--- config.mk ---
export PLATFORM = ihp-sg13g2
export DESIGN_NAME = psr_controller
export DESIGN_NICKNAME = d
export VERILOG_FILES = /design/src/rtl/psr_controller.sv
export SDC_FILE = /design/constraint.sdc
export NUM_CORES = 1
export LEC_CHECK = 0
export ABC_AREA = 1
export ABC_CLOCK_PERIOD_IN_PS = 800
export BUFFER_PORTS_ARGS = -buffer_cell sg13g2_buf_2
export CORE_ASPECT_RATIO = 1.5
export CORE_MARGIN = 20
export CORE_UTILIZATION = 35
export DETAILED_ROUTE_END_ITERATION = 8
export PLACE_DENSITY_LB_ADDON = 0.2
export SYNTH_ARGS = -nofsm -noshare
export SYNTH_HDL_FRONTEND = slang
export SYNTH_SLANG_ARGS = --single-unit
--- constraint.sdc ---
create_clock -name clock -period 0.8 [get_ports clock]
set_input_delay 0.08 -clock clock [delete_from_list [all_inputs] [get_ports clock]]
set_output_delay 0.08 -clock clock [all_outputs]
set_load 0.01 [all_outputs]
--- src/rtl/psr_controller.sv ---
// Processor status register controller: ALU/software flag updates plus an interrupt shadow stack.
// Optional macro PSR_STACK_TRAP_EN: trap stack overflow/underflow (sticky stack_err) instead of wrapping.
module psr_controller #(
   parameter int FLAG_W = 6,
   parameter int DEPTH  = 4
) (
   input  logic                   clock,
   input  logic                   reset_n,
   input  logic                   alu_valid,
   input  logic [FLAG_W-1:0]      alu_flags,
   input  logic [FLAG_W-1:0]      alu_mask,
   input  logic                   sw_wr,
   input  logic [FLAG_W-1:0]      sw_data,
   input  logic                   int_save,
   input  logic                   int_restore,
   output logic [FLAG_W-1:0]      psr_out,
   output logic                   busy,
   output logic                   int_ack,
   output logic [$clog2(DEPTH):0] stack_level,
   output logic                   stack_err
);

   localparam int PTR_W = $clog2(DEPTH);
   localparam int LVL_W = PTR_W + 1;
   localparam int I_BIT = 5;
   localparam logic [LVL_W-1:0]  LVL_MAX = LVL_W'(DEPTH);
   localparam logic [FLAG_W-1:0] I_MASK  = FLAG_W'(1) << I_BIT;

   typedef enum logic [1:0] {IDLE, SAVE, RESTORE} state_t;

   state_t            state;
   state_t            next_state;
   logic [FLAG_W-1:0] stack [DEPTH];
   logic [PTR_W-1:0]  ptr;
   logic [LVL_W-1:0]  level;
   logic              full;
   logic              empty;
   logic              push_ok;
   logic              pop_ok;

   // The write pointer wraps modulo DEPTH; level is the saturating occupancy count.
   assign full        = (level == LVL_MAX);
   assign empty       = (level == '0);
   assign busy        = (state != IDLE);
   assign stack_level = level;

`ifdef PSR_STACK_TRAP_EN
   assign push_ok = !full;
   assign pop_ok  = !empty;

   always_ff @(posedge clock or negedge reset_n) begin
      if (!reset_n) begin
         stack_err <= 1'b0;
      end else if ((state == SAVE && full) || (state == RESTORE && empty)) begin
         stack_err <= 1'b1;
      end
   end
`else
   assign push_ok   = 1'b1;
   assign pop_ok    = 1'b1;
   assign stack_err = 1'b0;
`endif

   always_ff @(posedge clock or negedge reset_n) begin
      if (!reset_n) begin
         state <= IDLE;
      end else begin
         state <= next_state;
      end
   end

   // NOTE: every signal written in always_comb gets a default first, so no latch is inferred.
   always_comb begin
      next_state = state;
      case (state)
         IDLE: begin
            if (int_restore) begin
               next_state = RESTORE;
            end else if (int_save) begin
               next_state = SAVE;
            end
         end
         default: next_state = IDLE;
      endcase
   end

   // NOTE: the shadow stack is a plain memory with no reset; only ptr/level define its valid contents.
   always_ff @(posedge clock) begin
      if (state == SAVE && push_ok) begin
         stack[ptr] <= psr_out;
      end
   end

   // NOTE: sequential state uses non-blocking assignments so every register samples pre-edge values.
   always_ff @(posedge clock or negedge reset_n) begin
      if (!reset_n) begin
         psr_out <= '0;
         ptr     <= '0;
         level   <= '0;
         int_ack <= 1'b0;
      end else begin
         int_ack <= 1'b0;
         case (state)
            IDLE: begin
               if (int_restore || int_save) begin
                  psr_out <= psr_out;
               end else if (sw_wr) begin
                  psr_out <= sw_data;
               end else if (alu_valid) begin
                  psr_out <= (psr_out & ~alu_mask) | (alu_flags & alu_mask);
               end
            end
            SAVE: begin
               int_ack <= 1'b1;
               psr_out <= psr_out & ~I_MASK;
               if (push_ok) begin
                  ptr <= ptr + PTR_W'(1);
               end
               if (!full) begin
                  level <= level + LVL_W'(1);
               end
            end
            RESTORE: begin
               int_ack <= 1'b1;
               if (pop_ok) begin
                  psr_out <= stack[ptr - PTR_W'(1)];
                  ptr     <= ptr - PTR_W'(1);
               end
               if (!empty) begin
                  level <= level - LVL_W'(1);
               end
            end
            default: begin
               psr_out <= psr_out;
            end
         endcase
      end
   end

endmodule

# Word-level counts from Yosys, hierarchy flattened
# Memory sizes are Yosys's and may differ from the RTL's.
# Cells that the tools add are included.
# totals
register_bits	14
ramBits	24
output_inout_bits	12
word_cells	49
mem_count	1
# mem_list
name	depth	width	rd	rd_clocked_by_memory_dff	write_ports	line	source
stack	4	6	1	0	1	33	logic [FLAG_W-1:0] stack [DEPTH];
# classes
reduce_logical	11
eq_ne	8
muxes	14
addsub	4
n_bitwise	5
# op_table
op	n
two-way mux 6 bit	3
one-hot mux 6 bit (3 select lines)	1
AND 6 bit	2
two-way mux 2 bit	3
two-way mux 3 bit	2
inequality test 2 bit (second input constant)	3
inequality test 3 bit (second input constant)	2
inverter 6 bit	1
bitwise OR 6 bit	1
one-hot mux 3 bit (2 select lines)	1
AND reduction 3 bit	2
nonzero test 2 bit	3
one-hot mux 2 bit (2 select lines)	1
AND reduction 4 bit	1
adder 3 x 1 -> 3 bit (second input constant)	1
== test 3 bit (second input constant)	1
logical NOT 3 bit	1
two-way mux 1 bit	3
nonzero test 3 bit	1
subtractor 3 x 1 -> 3 bit (second input constant)	1
adder 2 x 1 -> 2 bit (second input constant)	1
== test 2 x 1 -> 1 bit (second input constant)	1
== test 2 bit (second input constant)	1
logical NOT 2 bit	1
4 further kinds	4

# Logic depth before layout (Yosys ltp)
# Gate-level depths: netlist of run 1.
# logic_depth
depth_word	7
mapped_depth	9
mapped_depth_nobuf	8

# Worst setup path after synthesis of run 1
# Ideal clock, no wire load.
# synth_path
path_type	register to register
from	register state[0]
to	memory stack[0][0]
t_required_ns	0.673
arrival_time_ns	0.656
setup_time_ns	0.127
period_less_slack_ns	0.783
path_stages_with_launch	6
n_path_buf	1
slack_ns	0.017
path_cell_list	dfrbpq_1 nand2_2 inv_1 nand2_2 buf_4 o21ai_1
# synth_between
elab_chain_len	3
# synth_rtl
item	line	source
from (decl)	31	state_t state;
from (signal assigned)	68	state <= next_state;
== test 2 x 1 -> 1 bit	89	if (state == SAVE && push_ok) begin
two-way mux 1 bit	89	
two-way mux 1 bit (implied by the code)	90	stack[ptr] <= psr_out;
to (decl)	33	
# Every way passes these cells.

# Worst setup path in the final report of run 1
# layout_path
from	register state[0]
to	register level[0] (netlist: stack_level[0])
# layout_between
elab_chain_len	3
elab_cells_between_ends	7
classes_between	eq/ne (4); mux (1); reduce/logical (2)
# layout_rtl
item	line	source
== test 2 bit / == test 2 x 1 -> 1 bit (equally long branches)	103	case (state)
inequality test 2 bit (no line) / nonzero test 2 bit (equally long branches)	-	
AND reduction 3 bit (no line)	-	
to (signal assigned)	120	level <= level + LVL_W'(1);
to (signal assigned)	130	level <= level - LVL_W'(1);
to (decl)	35	logic [LVL_W-1:0] level;
# Parallel ways exist; a longest one is shown, timed or not.
# A chain may end at the register's enable or synchronous reset.

==> results.sh, run 1 <==
export IMPL_wl_metal4_um=147
export IMPL_placed_cell_area_mm2=0.00446
export IMPL_syn_inst=258
export IMPL_drive_gt1_share_pct=31.5
export IMPL_root_buffer="buf_4"
export IMPL_layout_commonest_cell="nand2_1"
export IMPL_drtAntennaViolNets=0
export IMPL_critPathKind="reg2reg"
export IMPL_min_path_type="in2async"
export IMPL_synth_compound_area_share_pct=9.13
export IMPL_grt_metal4_usage_pct=0
export IMPL_layout_common_cells="nand2_1 (66), buf_2 (46), dfrbpq_1 (35)"
export IMPL_ys_warn_count=1
export IMPL_cts_buffers=9
export IMPL_power_share_combinational_pct=32.3
export IMPL_cp_num_buf_inv=1
export IMPL_overflow=0
export IMPL_rsz0062_at_grt="yes"
export IMPL_htreeDepth=3
export IMPL_synth_top_cell_area_share_pct=49.3
export IMPL_diodes=0
export IMPL_drt_iter0_markers=66
export IMPL_drc=0
export IMPL_required_ns=0.91
export IMPL_grt_pass1_vias=1859
export IMPL_finalHoldViolCount=0
export IMPL_p_int_mw=5.09
export IMPL_end_kind="flop"
export IMPL_p_seq_share_pct=55.8
export IMPL_cp_top_family="simple AND/OR/NAND/NOR gates"
export IMPL_nets=396
export IMPL_synth_top_cell_by_area="dfrbpq_1"
export IMPL_portBuffers=34
export IMPL_finalInstanceArea_mm2=0.00491
export IMPL_drv_fanout=0
export IMPL_setup_ws_ns=-0.0731
export IMPL_p_sw_mw=2.06
export IMPL_start_util_pct=36.9
export IMPL_tap_cell_count=0
export IMPL_cpPeakStageDelay_ns=0.22
export IMPL_utilization_pct=48.0
export IMPL_row_count=32
export IMPL_grt_first_pass_wirelength_mm=11.6
export IMPL_drt_pass1_iterations=4
export IMPL_p_sw_share_pct=28.8
export IMPL_synth_seq_area_share_pct=49.3
export IMPL_skew_ns=0.00482
export IMPL_worstPathCellList="nand2_2, buf_2, nand2_2, o21ai_1, nand2_2, xnor2_1"
export IMPL_wl_per_cell_um=19.5
export IMPL_critPathMaxFanout=4
export IMPL_start_kind="flop"
export IMPL_gp_congestion=0.484
export IMPL_grt_total_usage_pct=5.01
export IMPL_synth_area_top_cells="dfrbpq_1 (49%), nand2_1 (15%), nor2_1 (7.7%)"
export IMPL_fp_dieH_um=167
export IMPL_synthDistinctLibCells=21
export IMPL_cts_sinks=38
export IMPL_crit_top_cell="nand2_2"
export IMPL_violations="negative setup slack"
export IMPL_setup_viol_count_final=34
export IMPL_vias_per_cell=4.90
export IMPL_metal2_length_mm=4.69
export IMPL_worstSkewPairLatency_ns=0.22
export IMPL_grt_use_metal3_pct=6.51
export IMPL_use_metal2_pct=14.5
export IMPL_fill_cells=644
export IMPL_status="finished with violations"
export IMPL_vias=1824
export IMPL_multiInputGateArea_mm2=0.00171
export IMPL_slew_violations=0
export IMPL_dieArea_mm2=0.0209
export IMPL_post_place_ws_ns=-0.110
export IMPL_cts_tree="done"
export IMPL_p_per_area_mw_per_mm2=1460
export IMPL_regArea_mm2=0.00187
export IMPL_pin_count=36
export IMPL_hpwl_mm=5.73
export IMPL_synthXorXnorAreaFrac_pct=1.54
export IMPL_cp_arrival_ns=0.98
export IMPL_p_leak_nw=353
export IMPL_area_delta_synth_final_pct=30.0
export IMPL_min_period_over_period_pct=109
export IMPL_power_total_mw=7.15
export IMPL_clock_path_buffers=2
export IMPL_muxShareOfSynthArea_pct=0
export IMPL_core_area_mm2=0.0102
export IMPL_avgSynthCellArea_um2=14.6
export IMPL_grt_max_degree=9
export IMPL_drv_cap=0
export IMPL_die_x_um=125
export IMPL_netlist_area_mm2=0.00377
export IMPL_ys_ff_latch=38
export IMPL_antenna_found_initial=0
export IMPL_synth_simple_area_share_pct=31.8
export IMPL_period_needed_ns=0.873
export IMPL_dr_wl_metal3_mm=2.42
export IMPL_worstMarginPinSlew_ns=0.169
export IMPL_cpMaxStageDelayCell="dfrbpq_2"
export IMPL_pwr_share_clk_pct=11.9
export IMPL_synth_comb_area_leader="simple AND/OR/NAND/NOR gates"
export IMPL_fmax_mhz=1150
export IMPL_clkSlewWorstSetupHoldPaths_ns=0.04
export IMPL_holdWs_ns=0.102
export IMPL_wl_mm=7.27
export IMPL_slew_headroom_pct=93.3
export IMPL_top_usage_layer="Metal2"
export IMPL_peakVddDrop_v=0.0101
==> layout make-up <==
class                      instances  area share, %
clock buffer                       9           2.66
timing repair buffer              87           17.4
inverter                          17           3.11
tie                               25           3.70
multi-input combinational        194           34.9
clock inverter                     2          0.222
sequential                        38           38.1
==> kinds of logic (layout without fill, tap and decap cells) <==
logic type	after synthesis	in the layout
and+or+nand+nor	152	152
DFF	38	38
buffers and inverters	24	115
xor gates and xnor gates	4	4
other	2	25
AOI/OAI and AO/OA	38	38
==> per-stage QoR <==
step	instances	setup TNS, ns
final	372	-1.55
after global routing	372	-3.69
after CTS	365	-1.79
after detailed placement	348	-2.95
after global placement	348	-2.79
after floorplan	281	0
==> repair_timing <==
action,4_1_cts,5_1_grt
gates resized for setup,26,17
pin swaps,15,10
hold buffers,1,2
endpoints found under the hold margin,1,2
endpoints found under the setup margin,36,37
setup buffers,5,6
==> synthesized netlist by cell type (all sizes together) <==
master   n
nand2   89
nor2    44
dfrbpq  38
o21ai   31
inv     17
nand3   11
a21oi    7
buf      7
xnor2    4
nor2b    3
nor3     3
nand2b   2
tiehi    1
tielo    1
==> worst register-to-register path: cells and delay by family (launching register included) <==
| kind | cells | stage delay, ns |
|---|---|---|
| flip-flops | 1 | 0.22 |
| AND/OR/NAND/NOR | 3 | 0.26 |
| XOR/XNOR | 1 | 0.12 |
| buffers and inverters | 1 | 0.10 |
| AO/OA/AOI/OAI | 1 | 0.06 |
==> worst paths after layout <==
check / from / to / slack (ns) / cells past startpoint
setup reg to reg: state[0] / stack_level[0] / -0.07 / 6
setup / recovery: state[0] / stack_level[0] / -0.07 / 6
max in group asynchronous: reset_n / psr_out[3] / 0.51 / 2
hold reg to reg: stack[2][2] / stack[2][2] / 0.30 / 2
min in group clock: sw_data[1] / psr_out[1] / 0.13 / 5
hold / removal: reset_n / stack_level[2] / 0.10 / 1
==> power by group through the flow <==
| stage | registers [mW] | logic, mW | clock network [mW] |
|---|---|---|---|
| after floorplan | 3.95 | 1.46 | 0 |
| after global placement | 4.01 | 2.09 | 0 |
| after detailed placement | 4.01 | 2.10 | 0 |
| after CTS | 3.99 | 2.24 | 0.882 |
| after global routing | 4.06 | 2.59 | 0.948 |
| final | 3.99 | 2.31 | 0.850 |
==> per-layer routing <==
metal   vias up  part of all wire (%)
Metal3       19                    33
Metal4        0                   2.0
Metal5        -                     0
Metal1     1046                     -
Metal2      759                    65
==> state kept, by name (all words and copies together), names as in the netlist <==
register and count:
stack 24, psr_out 6, stack_level 3, ptr 2
state 2, int_ack 1
No activity file was read; power rests on OpenSTA's default activity.
==> run 2: changes to the inputs <==
--- a/config.mk
+++ b/config.mk
@@ -8,9 +8,12 @@
 export ABC_AREA = 1
 export ABC_CLOCK_PERIOD_IN_PS = 800
 export BUFFER_PORTS_ARGS = -buffer_cell sg13g2_buf_2
+export CELL_PAD_IN_SITES_DETAIL_PLACEMENT = 0
+export CELL_PAD_IN_SITES_GLOBAL_PLACEMENT = 2
 export CORE_ASPECT_RATIO = 1.5
 export CORE_MARGIN = 20
-export CORE_UTILIZATION = 35
+export CORE_UTILIZATION = 33
+export CTS_CLUSTER_DIAMETER = 30
 export DETAILED_ROUTE_END_ITERATION = 8
 export PLACE_DENSITY_LB_ADDON = 0.2
 export SYNTH_ARGS = -nofsm -noshare
==> run 2 against run 1 <==
The run still ends with negative setup slack unresolved. Hold slack worse by 0.084 ns. Clock skew increased by 0.00071 ns. Maximum frequency decreased by 0.57%. Global-route usage grew 0.10 points. Clock-buffer cell count unchanged. Highest routed layer unchanged.
==> results.sh, run 2 (synthesis results as in run 1) <==
export IMPL_skew_ns=0.00554
export IMPL_area_delta_synth_final_pct=36.3
export IMPL_drc=0
export IMPL_placed_cell_area_mm2=0.00447
export IMPL_nets=404
export IMPL_drv_cap=0
export IMPL_critPathMaxFanout=5
export IMPL_min_to="state[0]"
export IMPL_worstPathCellList="buf_2, nand2_2, nand2_2, buf_2, nor2_2, nand2_2, nand2_2, nor2_2, nor2b_1"
export IMPL_cts_sinks=38
export IMPL_slew_violations=0
export IMPL_antenna_found_initial=0
export IMPL_die_x_um=127
export IMPL_worstSkewPairLatency_ns=0.23
export IMPL_regMostFlops="stack"
export IMPL_hold_path_depth=3
export IMPL_htreeDepth=3
export IMPL_fill_cells=699
export IMPL_gp_congestion=0.469
export IMPL_crit_start="state[1]"
export IMPL_layout_common_cells="nand2_1 (51), buf_2 (42), nand2_2 (38)"
export IMPL_peakVddDrop_v=0.0185
export IMPL_cp_depth=9
export IMPL_holdWs_ns=0.0179
export IMPL_min_from="int_save"
export IMPL_layout_commonest_cell="nand2_1"
export IMPL_p_per_area_mw_per_mm2=1490
export IMPL_root_buffer="buf_4"
export IMPL_overflow=0
export IMPL_setup_ws_ns=-0.0781
export IMPL_fp_dieH_um=171
export IMPL_rrSetupSlack_ns=-0.08
export IMPL_critPathKind="reg2reg"
export IMPL_slew_headroom_pct=93.7
export IMPL_finalInstanceArea_mm2=0.00514
export IMPL_cpMaxStageDelayCell="dfrbpq_2"
export IMPL_grt_max_degree=9
export IMPL_violations="negative setup slack"
export IMPL_drt_iter0_markers=63
export IMPL_cp_arrival_ns=0.98
export IMPL_largest_reg_flops=24
export IMPL_core_area_mm2=0.0108
export IMPL_grt_pass1_vias=1924
export IMPL_wl_mm=7.80
export IMPL_start_kind="flop"
export IMPL_utilization_pct=47.4
export IMPL_crit_top_cell="nand2_2"
export IMPL_cp_top_family="simple AND/OR/NAND/NOR gates"
export IMPL_r2r_end="psr_out[5]"
export IMPL_hpwl_mm=6.07
export IMPL_wl_per_cell_um=20.5
export IMPL_finalHoldViolCount=0
export IMPL_start_util_pct=34.8
export IMPL_rsz0062_at_grt="yes"
export IMPL_cts_tree="done"
export IMPL_grt_total_usage_pct=5.11
export IMPL_p_leak_nw=380
export IMPL_drt_pass1_iterations=4
export IMPL_end_kind="flop"
export IMPL_rr_worst_depth=9
export IMPL_clkSlewWorstSetupHoldPaths_ns=0.04
export IMPL_portBuffers=34
export IMPL_post_place_ws_ns=-0.127
export IMPL_min_period_over_period_pct=110
export IMPL_required_ns=0.91
export IMPL_fmax_mhz=1140
export IMPL_multiInputGateArea_mm2=0.00178
export IMPL_drive_gt1_share_pct=37.6
export IMPL_pin_count=36
export IMPL_clock_path_buffers=2
export IMPL_drv_fanout=0
export IMPL_cp_num_buf_inv=2
export IMPL_vias=1835
export IMPL_tap_cell_count=0
export IMPL_cts_buffers=9
export IMPL_min_path_type="in2reg"
export IMPL_period_needed_ns=0.878
export IMPL_grt_first_pass_wirelength_mm=12.1
export IMPL_row_count=33
export IMPL_power_total_mw=7.67
export IMPL_setup_viol_count_final=34
export IMPL_status="finished with violations"
export IMPL_regArea_mm2=0.00187
export IMPL_worstMarginPinSlew_ns=0.159
export IMPL_rr_startpoint="state[1]"
export IMPL_dieArea_mm2=0.0218
export IMPL_vias_per_cell=4.83
export IMPL_drtAntennaViolNets=0
export IMPL_cpPeakStageDelay_ns=0.20
export IMPL_diodes=0
==> run 2: changes by cell type in the layout (fill, tap and decap cells not counted), sizes merged <==
cell         before  now
buf              93  103
dlygate4sd3       3    1
==> run 2: layout make-up <==
cell class                      instances  share of cell area (%)
Sequential cell                        38                    36.3
Multi-Input combinational cell        194                    34.7
Timing Repair Buffer                   95                    19.9
Tie cell                               25                    3.53
Inverter                               17                    2.75
Clock buffer                            9                    2.54
Clock inverter                          2                   0.212
==> run 2: layer usage <==
metal / track usage [%] / vias up / wire length (um)
Metal4: 0 / 0 / 65
Metal5: 0 / - / 0
Metal2: 15.4 / 756 / 5270
Metal3: 6.17 / 12 / 2460
Metal1: - / 1067 / -
==> run 2: timing repair <==
action / CTS / global route
gates resized for setup: 37 / 37
gates cloned: 0 / 0
setup endpoints to repair: 36 / 36
pin swaps: 24 / 24
hold buffers: 1 / 0
setup buffers: 16 / 8
endpoints found under the hold margin: 1 / 0
==> run 2: power breakdown <==
part	switching, mW	total (mW)	internal, mW
registers	0.343	4.01	3.67
clock network	0.438	0.858	0.420
logic	1.45	2.80	1.35
==> run 2: how the worst max path moves through the flow <==
| stage | endpoint | slack [ns] |
|---|---|---|
| finish | psr_out[5] | -0.08 |
| floorplan | stack[0][0] | 0.02 |
| detailed placement | psr_out[4] | -0.13 |
| CTS | psr_out[4] | -0.09 |
| global route | psr_out[5] | -0.14 |
| global placement | psr_out[0] | -0.14 |
==> run 2: worst register-to-register path: stages (launching register included) <==
cell	delay, ns
dfrbpq_2	0.20
buf_2	0.08
nand2_2	0.05
nand2_2	0.12
buf_2	0.11
nor2_2	0.05
nand2_2	0.05
nand2_2	0.03
nor2_2	0.03
nor2b_1	0.04
==> run 2: per-stage QoR <==
stage | TNS [ns] | cells
floorplan | 0 | 281
global placement | -2.68 | 348
detailed placement | -2.68 | 348
CTS | -1.41 | 375
global route | -3.80 | 380
finish | -1.83 | 380
